$ cat config.mk
export PLATFORM = ihp-sg13g2
export DESIGN_NAME = decoder_scan_sequencer
export DESIGN_NICKNAME = d
export VERILOG_FILES = /design/src/rtl/decoder_scan_sequencer_pkg.sv /design/src/rtl/decoder_scan_sequencer_next_line_sel.sv /design/src/rtl/decoder_scan_sequencer.sv
export SDC_FILE = /design/constraint.sdc
export NUM_CORES = 1
export LEC_CHECK = 0
export ABC_AREA = 1
export CORE_MARGIN = 25
export CORE_UTILIZATION = 30
export CTS_CLUSTER_DIAMETER = 50
export DETAILED_ROUTE_END_ITERATION = 16
export DONT_BUFFER_PORTS = 1
export GPL_TIMING_DRIVEN = 0
export HOLD_SLACK_MARGIN = 0.02
export SLEW_MARGIN = 20
export SYNTH_ARGS = -nofsm -noshare
export SYNTH_HDL_FRONTEND = slang
export SYNTH_HIERARCHICAL = 1
export SYNTH_SLANG_ARGS = --single-unit
$ cat constraint.sdc
create_clock -name clk -period 1.5 [get_ports clk]
set_input_delay 0.15 -clock clk [delete_from_list [all_inputs] [get_ports clk]]
set_output_delay 0.15 -clock clk [all_outputs]
set_load 0.005 [all_outputs]
$ cat src/rtl/decoder_scan_sequencer_pkg.sv
// Shared types and sizing for the decoder scan sequencer.
package scan_seq_pkg;

    localparam int NUM_LINES = 4;
    localparam int CODE_W    = 2;

    typedef enum logic [1:0] {
        IDLE   = 2'd0,
        ACTIVE = 2'd1,
        GAP    = 2'd2
    } state_t;

endpackage

$ cat src/rtl/decoder_scan_sequencer_next_line_sel.sv
// Picks the lowest enabled line (first=1) or the next enabled line above code.
module next_line_sel
    import scan_seq_pkg::*;
(
    input  logic [NUM_LINES-1:0] mask,
    input  logic [CODE_W-1:0]    code,
    input  logic                 first,
    output logic [CODE_W-1:0]    next,
    output logic                 none
);

    logic [NUM_LINES-1:0] cand_s;

    // Candidate lines: enabled and (any line at frame start, or above the current one)
    always_comb begin
        for (int k = 0; k < NUM_LINES; k++) begin
            cand_s[k] = mask[k] & (first | (CODE_W'(k) > code));
        end
    end

    // Priority pick of the lowest candidate
    always_comb begin
        next = '0;
        none = 1'b1;
        for (int k = NUM_LINES - 1; k >= 0; k--) begin
            next = cand_s[k] ? CODE_W'(k) : next;
            none = none & ~cand_s[k];
        end
    end

endmodule

$ cat src/rtl/decoder_scan_sequencer.sv
// Steps a 2-to-4 decoder through its enabled lines with programmable dwell and gap.
module decoder_scan_sequencer
    import scan_seq_pkg::*;
#(
    parameter int DWELL_W = 8,
    parameter int GAP_W   = 4
) (
    input  logic                 clk,
    input  logic                 rst,
    input  logic                 start,
    input  logic                 stop,
    input  logic                 mode_cont,
    input  logic [NUM_LINES-1:0] line_mask,
    input  logic [DWELL_W-1:0]   dwell,
    input  logic [GAP_W-1:0]     gap,
    output logic [CODE_W-1:0]    code,
    output logic                 en,
    output logic                 busy,
    output logic                 frame_done
);

    localparam int CNT_W = (DWELL_W > GAP_W) ? DWELL_W : GAP_W;

    // Counters hold "cycles remaining after this one", so a dwell of 0 loads the same as 1.
    function automatic logic [CNT_W-1:0] dwell_load(input logic [DWELL_W-1:0] d);
        return (d == '0) ? '0 : CNT_W'(d - DWELL_W'(1));
    endfunction

    state_t                state_r, state_n;
    logic [CODE_W-1:0]     code_r, code_n;
    logic                  en_r, en_n, busy_r, busy_n, done_r, done_n;
    logic [CNT_W-1:0]      cnt_r, cnt_n;
    logic [NUM_LINES-1:0]  mask_r, mask_n;
    logic [DWELL_W-1:0]    dwell_r, dwell_n;
    logic [GAP_W-1:0]      gap_r, gap_n;
    logic                  cont_r, cont_n;

    logic [CODE_W-1:0]     first_idx_s, nxt_idx_s;
    logic                  first_none_s, nxt_none_s;
    logic                  take_adv_s, relatch_s;

    next_line_sel u_first_sel (
        .mask  (line_mask),
        .code  (code_r),
        .first (1'b1),
        .next  (first_idx_s),
        .none  (first_none_s)
    );

    next_line_sel u_next_sel (
        .mask  (mask_r),
        .code  (code_r),
        .first (1'b0),
        .next  (nxt_idx_s),
        .none  (nxt_none_s)
    );

    // Next-state and next-output logic
    always_comb begin
        state_n    = state_r;
        code_n     = code_r;
        en_n       = en_r;
        busy_n     = busy_r;
        done_n     = 1'b0;
        cnt_n      = cnt_r;
        mask_n     = mask_r;
        dwell_n    = dwell_r;
        gap_n      = gap_r;
        cont_n     = cont_r;
        take_adv_s = 1'b0;
        relatch_s  = 1'b0;

        case (state_r)
            IDLE: begin
                en_n   = 1'b0;
                busy_n = 1'b0;
                if (start && !stop && !first_none_s) begin
                    relatch_s = 1'b1;
                    state_n   = ACTIVE;
                    code_n    = first_idx_s;
                    en_n      = 1'b1;
                    busy_n    = 1'b1;
                    cnt_n     = dwell_load(dwell);
                end else begin
                    state_n = IDLE;
                end
            end
            ACTIVE: begin
                if (stop) begin
                    state_n = IDLE;
                    en_n    = 1'b0;
                    busy_n  = 1'b0;
                end else if (cnt_r != '0) begin
                    cnt_n = cnt_r - CNT_W'(1);
                end else if (gap_r != '0) begin
                    state_n = GAP;
                    en_n    = 1'b0;
                    cnt_n   = CNT_W'(gap_r) - CNT_W'(1);
                end else begin
                    take_adv_s = 1'b1;
                end
            end
            GAP: begin
                if (stop) begin
                    state_n = IDLE;
                    en_n    = 1'b0;
                    busy_n  = 1'b0;
                end else if (cnt_r != '0) begin
                    cnt_n = cnt_r - CNT_W'(1);
                end else begin
                    take_adv_s = 1'b1;
                end
            end
            default: begin
                state_n = IDLE;
                en_n    = 1'b0;
                busy_n  = 1'b0;
            end
        endcase

        // Line advance, and at frame end either stop or restart from re-latched config
        if (take_adv_s) begin
            if (!nxt_none_s) begin
                state_n = ACTIVE;
                code_n  = nxt_idx_s;
                en_n    = 1'b1;
                cnt_n   = dwell_load(dwell_r);
            end else if (cont_r && !first_none_s) begin
                done_n    = 1'b1;
                relatch_s = 1'b1;
                state_n   = ACTIVE;
                code_n    = first_idx_s;
                en_n      = 1'b1;
                cnt_n     = dwell_load(dwell);
            end else begin
                done_n  = 1'b1;
                state_n = IDLE;
                en_n    = 1'b0;
                busy_n  = 1'b0;
            end
        end else begin
            done_n = 1'b0;
        end

        if (relatch_s) begin
            mask_n  = line_mask;
            dwell_n = dwell;
            gap_n   = gap;
            cont_n  = mode_cont;
        end else begin
            cont_n = cont_r;
        end
    end

    // State, counter, latched configuration and output registers
    always_ff @(posedge clk) begin
        if (rst) begin
            state_r <= IDLE;
            code_r  <= '0;
            en_r    <= 1'b0;
            busy_r  <= 1'b0;
            done_r  <= 1'b0;
            cnt_r   <= '0;
            mask_r  <= '0;
            dwell_r <= '0;
            gap_r   <= '0;
            cont_r  <= 1'b0;
        end else begin
            state_r <= state_n;
            code_r  <= code_n;
            en_r    <= en_n;
            busy_r  <= busy_n;
            done_r  <= done_n;
            cnt_r   <= cnt_n;
            mask_r  <= mask_n;
            dwell_r <= dwell_n;
            gap_r   <= gap_n;
            cont_r  <= cont_n;
        end
    end

    assign code       = code_r;
    assign en         = en_r;
    assign busy       = busy_r;
    assign frame_done = done_r;

endmodule

======== Word level (Yosys, flattened, before mapping) ========
Index checks and enable logic that the tools add are counted.
storage, ports and cells
  register bits ........................... 32
  latch bits .............................. 0
  bits in writable memories ............... 0
  ROM bits ................................ 0
  bits of input ports ..................... 21
  output and inout bits ................... 5
  word-level logic and storage cells ...... 109
  memories ................................ 0
cells by class
  add/subtract/negate cells ............... 4
  $mul .................................... 0
  divide/modulo/power cells ............... 0
  order comparisons ....................... 3
  eq/ne operators ......................... 5
  shift-type cells ........................ 0
  muxes and demuxes ....................... 58
  bitwise operators ....................... 16
  reductions and logical operators ........ 13
operator list
  cell                                                          number
  two-way mux 8 bit                                             11
  two-way mux 2 bit                                             17
  two-way mux 1 bit                                             25
  case mux 8 bit (3 select lines)                               1
  subtractor 8 x 1 -> 8 bit, second input constant              3
  logical NOT 8 bit                                             2
  AND 1 bit                                                     8
  != test 4 bit, second input constant                          2
  NOT 1 bit                                                     8
  nonzero test 8 bit                                            1
  case mux 2 bit (3 select lines)                               1
  subtractor 4 x 1 -> 5 bit, second input constant              1
  greater-than comparator 2 bit, first input constant           2
  case mux 1 bit (2 select lines)                               2
  nonzero test 4 bit                                            1
  OR reduction 2 bit                                            2
  logical AND 1 bit                                             3
  != test 3 bit, second input constant                          1
  case mux 1 bit (3 select lines)                               1
  AND reduction 3 bit                                           1
  == test 2 x 1 -> 1 bit, second input constant                 1
  == test 2 bit, second input constant                          1
  greater-than comparator 1 x 2 -> 1 bit, first input constant  1
  logical NOT 1 bit                                             2
  logical NOT 2 bit                                             1

======== Longest topological paths before layout ========
Gate-level depths: netlist (run 1).
  depth after elaboration ................. 11
  depth in mapped cells ................... 14
  gate-level depth less buffers ........... 14

======== Hierarchy ========
The synthesis (run 1) kept the hierarchy.
modules (own cells, without submodules)
  module                  instances  cells an instance  area each (um^2)
  decoder_scan_sequencer  1          299                3757.5
  next_line_sel           2          15                 130.6

======== Worst setup path before layout (run 1) ========
Ideal clock, no wire load.
  kind .................................... register to register
  from .................................... register code_r[1], in the netlist code[1]
  to ...................................... register cnt_r[3]
  data arrival time ....................... 1.244 ns
  data required time ...................... 1.378 ns
  path slack .............................. 0.134 ns
  cell stages (with the launch flop) ...... 13
  clock period less this slack ............ 1.366 ns
  cell sequence ........................... dfrbpq_1 nand3_1 nand2_1 nand2_2 nor2_1 inv_1 nor3_1 nand3_1 nand2_2 nand2_2 nor2_1 nor2_1 nor2_1
between the ends
  cells in the longest elaborated chain, start to end .. 7
ends and longest elaborated chain
  element                        RTL line                                    text
  from (decl)                    decoder_scan_sequencer.sv:30                logic [CODE_W-1:0] code_r, code_n;
  from (signal assigned)         decoder_scan_sequencer.sv:170               code_r <= code_n;
  greater-than comparator 2 bit  decoder_scan_sequencer_next_line_sel.sv:17  cand_s[k] = mask[k] & (first | (CODE_W'(k) > code));
  AND 1 bit                      decoder_scan_sequencer_next_line_sel.sv:17
  NOT 1 bit                      decoder_scan_sequencer_next_line_sel.sv:27  none = none & ~cand_s[k];
  AND 1 bit                      decoder_scan_sequencer_next_line_sel.sv:27
  AND 1 bit *                    decoder_scan_sequencer_next_line_sel.sv:27
  via nxt_none_s                 decoder_scan_sequencer.sv:39                logic first_none_s, nxt_none_s;
  two-way mux 8 bit *            decoder_scan_sequencer.sv:123               if (!nxt_none_s) begin
  two-way mux 8 bit *            decoder_scan_sequencer.sv:122               if (take_adv_s) begin
  to (signal assigned)           decoder_scan_sequencer.sv:174               cnt_r <= cnt_n;
  to (decl)                      decoder_scan_sequencer.sv:32                logic [CNT_W-1:0] cnt_r, cnt_n;
The timed path passes the listed nets; every way through them passes the cells marked *.
A chain may end at the register's enable or synchronous reset.

======== Final worst setup path (run 1) ========
  from .................................... register code_r[1], in the netlist code[1]
  to ...................................... register cnt_r[5]
Same word-level chain as after synthesis.

==> results of run 1 <==
logic make-up after synthesis:
| kind of cell | share of synthesized area, % |
|---|---|
| and+or+nand+nor | 37.07 |
| AOI/OAI and AO/OA | 12.46 |
| buffers and inverters | 8.352 |
| DFF | 37.79 |
| xor gates and xnor gates | 3.973 |
| other | 0.3612 |
worst paths after layout:
check | depth (start not counted) | slack [ns] | from | endpoint
max | 13 | 0.06 | code[1] | cnt_r[5]
min | 2 | 0.04 | gap[0] | gap_r[0]
max reg2reg | 13 | 0.06 | code[1] | cnt_r[5]
min reg2reg | 2 | 0.34 | mask_r[0] | mask_r[0]
worst max-delay path: stages, from the launching register on:
cell and delay [ns]:
dfrbpq_2 0.24, nand3_1 0.11, nand2_1 0.06, nand2_2 0.06
nor2_2 0.08, inv_2 0.04, nor3_2 0.09, nand3_1 0.15
nand2_2 0.09, buf_2 0.10, nand2_2 0.11, nor2_1 0.09
nor2_1 0.06, nor2_1 0.05
through the flow:
step / setup WS [ns] / instance area [µm²]
after floorplan: 0.1337 / 4258
after global placement: -0.2145 / 4258
after detailed placement: -0.4205 / 4309
after CTS: 0.004732 / 4745
after global routing: -0.07340 / 4939
final: 0.05571 / 4939
metal layers:
layer / up-vias / track usage [%] / share of wire, %
Metal1: 1204 / - / -
Metal2: 941 / 10.21 / 54
Metal3: 36 / 6.581 / 43
Metal4: 5 / 0 / 1.7
Metal5: - / 0 / 0.61
synthesized netlist by cell type:
library cell  instances  area (µm²)
inv_4                 2       21.77
a22oi_1               3       32.55
nand4_1               3       32.66
buf_2                 1       9.072
xnor2_1               9       130.6
o21ai_1              23       208.7
nand2b_1              5       45.36
inv_1                42       228.6
nor2_1               50       362.9
dfrbpq_1             31        1519
nand3_1              24       217.7
xor2_1                2       29.03
nor3_2                2       32.66
inv_2                 1       7.258
tiehi                 1       7.258
nand2_1              58       420.9
nand2_2              11       119.8
a21oi_1              27       244.9
buf_8                 2       47.17
tielo                 1       7.258
nor2_2                7       76.20
nor3_1                8       72.58
a221oi_1              1       14.52
buf_1                 3       21.77
nor2b_1              12       108.9
final cells by class:
| type | instances | area (µm²) | area share [%] |
|---|---|---|---|
| clock buffer | 9 | 130.6 | 2.645 |
| clock inverter | 1 | 5.443 | 0.1102 |
| multi-input combinational | 245 | 2175 | 44.05 |
| inverter | 45 | 259.5 | 5.253 |
| sequential | 31 | 1522 | 30.82 |
| buffer | 6 | 99.79 | 2.021 |
| tie | 35 | 254.0 | 5.143 |
| timing repair buffer | 39 | 491.7 | 9.956 |
layout by cell type, fill, tap and decap left out:
cell	n
a21oi_1	27
a221oi_1	1
a22oi_1	3
buf_1	23
buf_16	3
buf_2	6
buf_4	9
buf_8	3
dfrbpq_1	29
dfrbpq_2	2
dlygate4sd3_1	10
inv_1	42
inv_2	2
inv_4	2
nand2_1	58
nand2_2	11
nand2b_1	5
nand3_1	24
nand4_1	3
nor2_1	45
nor2_2	12
nor2b_1	12
nor3_1	7
nor3_2	3
o21ai_1	23
tiehi	33
tielo	2
xnor2_1	9
xor2_1	2
repair_timing:
item / CTS / global route
endpoints found under the hold margin: 7 / 3
hold buffers: 7 / 3
endpoints found under the setup margin: 25 / 26
setup buffers: 21 / 7
gates resized for setup: 10 / 15
pin swaps: 4 / 8
registers in the layout, summed over array words and instances, names as in the netlist:
name / count
busy: 1
cnt_r: 8
code: 2
cont_r: 1
dwell_r: 8
en: 1
frame_done: 1
gap_r: 4
mask_r: 4
state_r: 1
report_power, final:
| part | internal, mW | switching, mW |
|---|---|---|
| clock | 0.221 | 0.203 |
| combinational | 0.155 | 0.208 |
| sequential | 1.19 | 0.0327 |
| total | 1.56 | 0.443 |
==> qor.yml, run 1 <==
run_status:
  outcome: "complete, no violations"
sta:
  slew-limit-headroom_pct: 89.34
  fin_hold_ws_ns: 0.04346
  setup_tns_ns: 0
  timing.fmax_mhz: 692.4
  tightest_slew_ns: 0.2673
  finalHoldViolCount: 0
  drv_fanout: 0
  finalSetupViolCount: 0
  min_period_ns: 1.444
  finClkSkew_ns: 0.004293
  min_period_over_period_pct: 96.29
  drv_slew: 0
  rsz0062_at_grt: "true"
clock_tree:
  clockRootBuffer: "buf_4"
  cts_max_level: 3
  clock_latency_ns: 0.22
  path_clk_slew_ns: 0.04
  cts_buffer_depth: 2
  clock-sinks: 31
  cts_inserted_buffers: 9
  tritoncts: "done"
place:
  hpwl_um: 6370
  finalWeightedCongestion: 0.4659
  placed_cells: 369
  port_buffers: 0
route:
  metal3WireLength_um: 3621
  drc: 0
  drtAntennaViolNets: 0
  routedWlPerCell_um: 20.37
  dr.pass1.iters: 4
  wl_metal2_um: 4552
  first_iter_violations: 107
  vias: 2186
  routed_via_density: 5.319
  wl_metal4_um: 145
  drt_wl_total_um: 8371
power:
  power.total_mw: 2.004
  peakVddDrop_v: 0.006196
  p_per_area_nw_per_um2: 405.8
  p_leak_nw: 523.6
yosys:
  yosys_warnings: 5
  syn_inst: 329
  synth.distinct_cells: 25
  syn_area_um2: 4019
  seq_area_frac_synth_pct: 37.79
  synth_area_per_cell_um2: 12.22
  ys_ff_latch: 31
grt:
  grt_util_all_layers_pct: 4.100
  grt_overflow: 0
  antenna_found_initial: 0
  grt_max_degree: 9
  grt_pass1_vias: 2051
  grt_first_pass_wirelength_um: 12720
die:
  io_pins: 26
  design.core.area_um2: 13060
  die_h_um: 165.7
  die_x_um: 165.7
  start_util_pct: 30.76
  n_tap_cell: 0
  rows: 30
  die_area_um2: 27470
layout:
  fillers: 878
  antenna_cells: 0
  fin_util_pct: 37.81
  instances_no_fill: 411
  drive_above_1_share_pct: 12.90
  nNetsFinal: 433
  synthToLayoutAreaGrowth_pct: 22.89
worst_setup_path:
  startpoint_type: "flop"
  cp.arrival_ns: 1.54
  cp.required_ns: 1.60
  critPathMaxFanout: 6
  crit_type: "flop to flop"
  cp-end-kind: "flop"
hold_path:
  min_path_type: "input port to flop"
flow_run:
  cap_violations: 0
Power figures use the tool's default switching activity.
==> inputs of run 2 (changes only) <==
--- a/config.mk
+++ b/config.mk
@@ -5,7 +5,6 @@
 export SDC_FILE = /design/constraint.sdc
 export NUM_CORES = 1
 export LEC_CHECK = 0
-export ABC_AREA = 1
 export CORE_MARGIN = 25
 export CORE_UTILIZATION = 30
 export CTS_CLUSTER_DIAMETER = 50
@@ -13,6 +12,8 @@
 export DONT_BUFFER_PORTS = 1
 export GPL_TIMING_DRIVEN = 0
 export HOLD_SLACK_MARGIN = 0.02
+export RECOVER_POWER = 100
+export SKIP_CTS_REPAIR_TIMING = 1
 export SLEW_MARGIN = 20
 export SYNTH_ARGS = -nofsm -noshare
 export SYNTH_HDL_FRONTEND = slang
==> run 2 against run 1 <==
Compared with the run above:
- the flow now finishes with violations (setup timing)
- critical path type unchanged
- die area up 0.13%
- cell count down 6.8%
- core utilization increased by 2.7 points
- setup slack lost 0.28 ns
- sequential cell count stayed put
- register-to-register slack lost 0.28 ns
- combinational power up 16%
- design area is 7.2% higher
- first-iteration DRC count grew 19%
- power grew 2.9%
- clock power barely moved
==> qor.yml, run 2 <==
run_status:
  outcome: "complete, but fails checks"
  violations: "setup timing"
sta:
  rsz0062_at_grt: "true"
  finClkSkew_ns: 0.004951
  min_period_over_period_pct: 115.0
  finalHoldViolCount: 0
  tightest_slew_ns: 0.3318
  min_period_ns: 1.725
  timing.fmax_mhz: 579.7
  drv_slew: 0
  finalSetupViolCount: 26
  setup_slack_ns: -0.2250
  drv_fanout: 0
  slew-limit-headroom_pct: 86.77
power:
  p_leak_nw: 515.7
  p_seq_share_pct: 59.0
  power.total_mw: 2.063
  power.internal_mw: 1.611
  swShare_pct: 21.89
  p_per_area_nw_per_um2: 389.7
  peakVddDrop_v: 0.003811
  clkPwrFrac_pct: 20.7
  p_comb_share_pct: 20.4
  power_switching_mw: 0.4515
yosys:
  syn_inst: 282
  synth_top_area_share_pct: 37.72
  ys_ff_latch: 31
  yosys_warnings: 5
  synth_comb_area_leader: "simple AND/OR/NAND/NOR gates"
  synth_most_common_cell: "nand2_1"
  muxShareOfSynthArea_pct: 0.4507
  synthTopCellsByArea: "dfrbpq_1 38%, nand2_1 6.7%, a21oi_1 6.1%"
  synth_compound_gate_area_share_pct: 19.87
  ys.flop_type: "dfrbpq_1"
  synth_xor_area_share_pct: 3.245
  synth_common_cells: "37 x nand2_1, 31 x dfrbpq_1, 27 x a21oi_1, 26 x o21ai_1, 19 x nor2_1"
  synth_area_per_cell_um2: 14.28
  syn_area_um2: 4026
  seq_area_frac_synth_pct: 37.72
  synth_top_area_cell: "dfrbpq_1"
  synthSimpleGateAreaFrac_pct: 34.43
  synth.distinct_cells: 35
route:
  metal3WireLength_um: 3808
  drtAntennaViolNets: 0
  drt_wl_total_um: 9070
  dr.pass1.iters: 4
  routedWlPerCell_um: 23.68
  first_iter_violations: 127
  wl_metal2_um: 5001
  wl_metal4_um: 242
  drc: 0
  routed_via_density: 5.943
  vias: 2276
hold_path:
  min_path_type: "input port to flop"
  worstHoldStart: "gap[1]"
worst_setup_path:
  crit_top_cell: "buf_16"
  startpoint_type: "flop"
  crit_type: "flop to flop"
  r2r-start: "code[0]"
  cp_slowest_cell: "dfrbpq_2"
  critPathMaxStageDelay_ns: 0.26
  cp.arrival_ns: 1.82
  cp.required_ns: 1.60
  cp-end-kind: "flop"
  cp_cell_sequence: "nand2b_1, o21ai_1, nor3_2, nand3b_1, nor4_2, buf_1, a21oi_2, buf_8, buf_16, buf_16, buf_16, nand2_1, a21oi_2"
  startpoint: "code[0]"
  critPathBufInv: 5
  critPathMaxFanout: 8
  critPathTopFamily: "simple AND/OR/NAND/NOR gates"
grt:
  grt_util_all_layers_pct: 4.195
  grt_first_pass_wirelength_um: 13130
  grt_max_degree: 9
  antenna_found_initial: 0
  grt_pass1_vias: 2101
  grt_overflow: 0
die:
  io_pins: 26
  design.core.area_um2: 13060
  die_h_um: 165.8
  n_tap_cell: 0
  rows: 30
  die_x_um: 165.8
  start_util_pct: 30.82
  die_area_um2: 27500
place:
  port_buffers: 0
  dp_slack_ns: -0.7862
  placed_cells: 329
  hpwl_um: 6651
  finalWeightedCongestion: 0.4611
clock_tree:
  tritoncts: "done"
  clockRootBuffer: "buf_4"
  clock_latency_ns: 0.22
  cts_buffer_depth: 2
  clock-sinks: 31
  cts_inserted_buffers: 9
  cts_max_level: 3
  path_clk_slew_ns: 0.04
flow_run:
  cap_violations: 0
layout:
  synthToLayoutAreaGrowth_pct: 31.50
  reg_top3: "cnt_r: 8 flops, dwell_r: 8 flops"
  instances_no_fill: 383
  fin_util_pct: 40.53
  antenna_cells: 0
  mostFrequentLayoutCells: "35 x tiehi, 32 x buf_1, 31 x nand2_1"
  drive_above_1_share_pct: 19.06
  nNetsFinal: 405
  final_common_cell: "tiehi"
==> run 2: cell types whose count changed after synthesis, moves of 5 or more <==
cell      change
a21oi_2      +11
inv_1        -34
nand2_1      -21
nand2b_1      +6
nand3_1      -17
nor2_1       -31
nor2_2        -6
nor3_1       +10
nor4_2        +5
xnor2_1       -7
xor2_1        +5
==> run 2: per-stage QoR <==
step | instance area (µm²) | setup TNS, ns | hold slack [ns]
floorplan | 4302 | 0 | 0.2087
global placement | 4302 | -4.392 | 0.2129
detailed placement | 4375 | -12.32 | 0.2173
CTS | 4511 | -13.28 | -0.02344
global route | 5294 | -6.737 | 0.02148
finish | 5294 | -4.497 | 0.04102
==> run 2: cells by family (layout without fill, tap and decap cells) <==
group	count (synthesis)	in the layout
simple gates	146	146
xor+xnor	9	9
other cells	2	39
flops	31	31
mux	1	1
buf+inv	16	80
compound gates	77	77
==> run 2: cell type report <==
class	count	area, µm²
Inverter	8	43.55
Buffer	8	166.9
Clock buffer	9	130.6
Multi-Input combinational cell	233	2399
Fill cell	820	7769
Tie cell	39	283.0
Sequential cell	31	1522
Clock inverter	1	5.443
Timing Repair Buffer	54	743.9
==> run 2: final timing paths <==
| path | cells after the start | to | slack [ns] |
|---|---|---|---|
| hold reg to reg | 2 | dwell_r[7] | 0.32 |
| setup reg to reg | 13 | mask_r[1] | -0.23 |
| setup / recovery | 13 | mask_r[1] | -0.23 |
| hold / removal | 2 | gap_r[1] | 0.04 |
==> run 2: worst reg2reg max path: stages (launching register included) <==
cell      delay, ns
dfrbpq_2       0.26
nand2b_1       0.12
o21ai_1        0.10
nor3_2         0.16
nand3b_1       0.17
nor4_2         0.18
buf_1          0.11
a21oi_2        0.09
buf_8          0.10
buf_16         0.07
buf_16         0.07
buf_16         0.07
nand2_1        0.05
a21oi_2        0.05
==> run 2: per-layer routing <==
metal / vias to the layer above / part of all wire, % / GRT usage, %
Metal5: - / 0.19 / 0
Metal2: 1039 / 55 / 10.91
Metal4: 2 / 2.7 / 0
Metal1: 1179 / - / -
Metal3: 56 / 42 / 6.370
==> run 2: power groups by stage <==
stage	combinational, mW	sequential (mW)	clock (mW)
3_5_place_dp	0.298	1.23	0
4_1_cts	0.300	1.21	0.443
3_3_place_gp	0.288	1.22	0
2_1_floorplan	0.241	1.22	0
5_1_grt	0.460	1.22	0.482
6_report	0.421	1.22	0.426
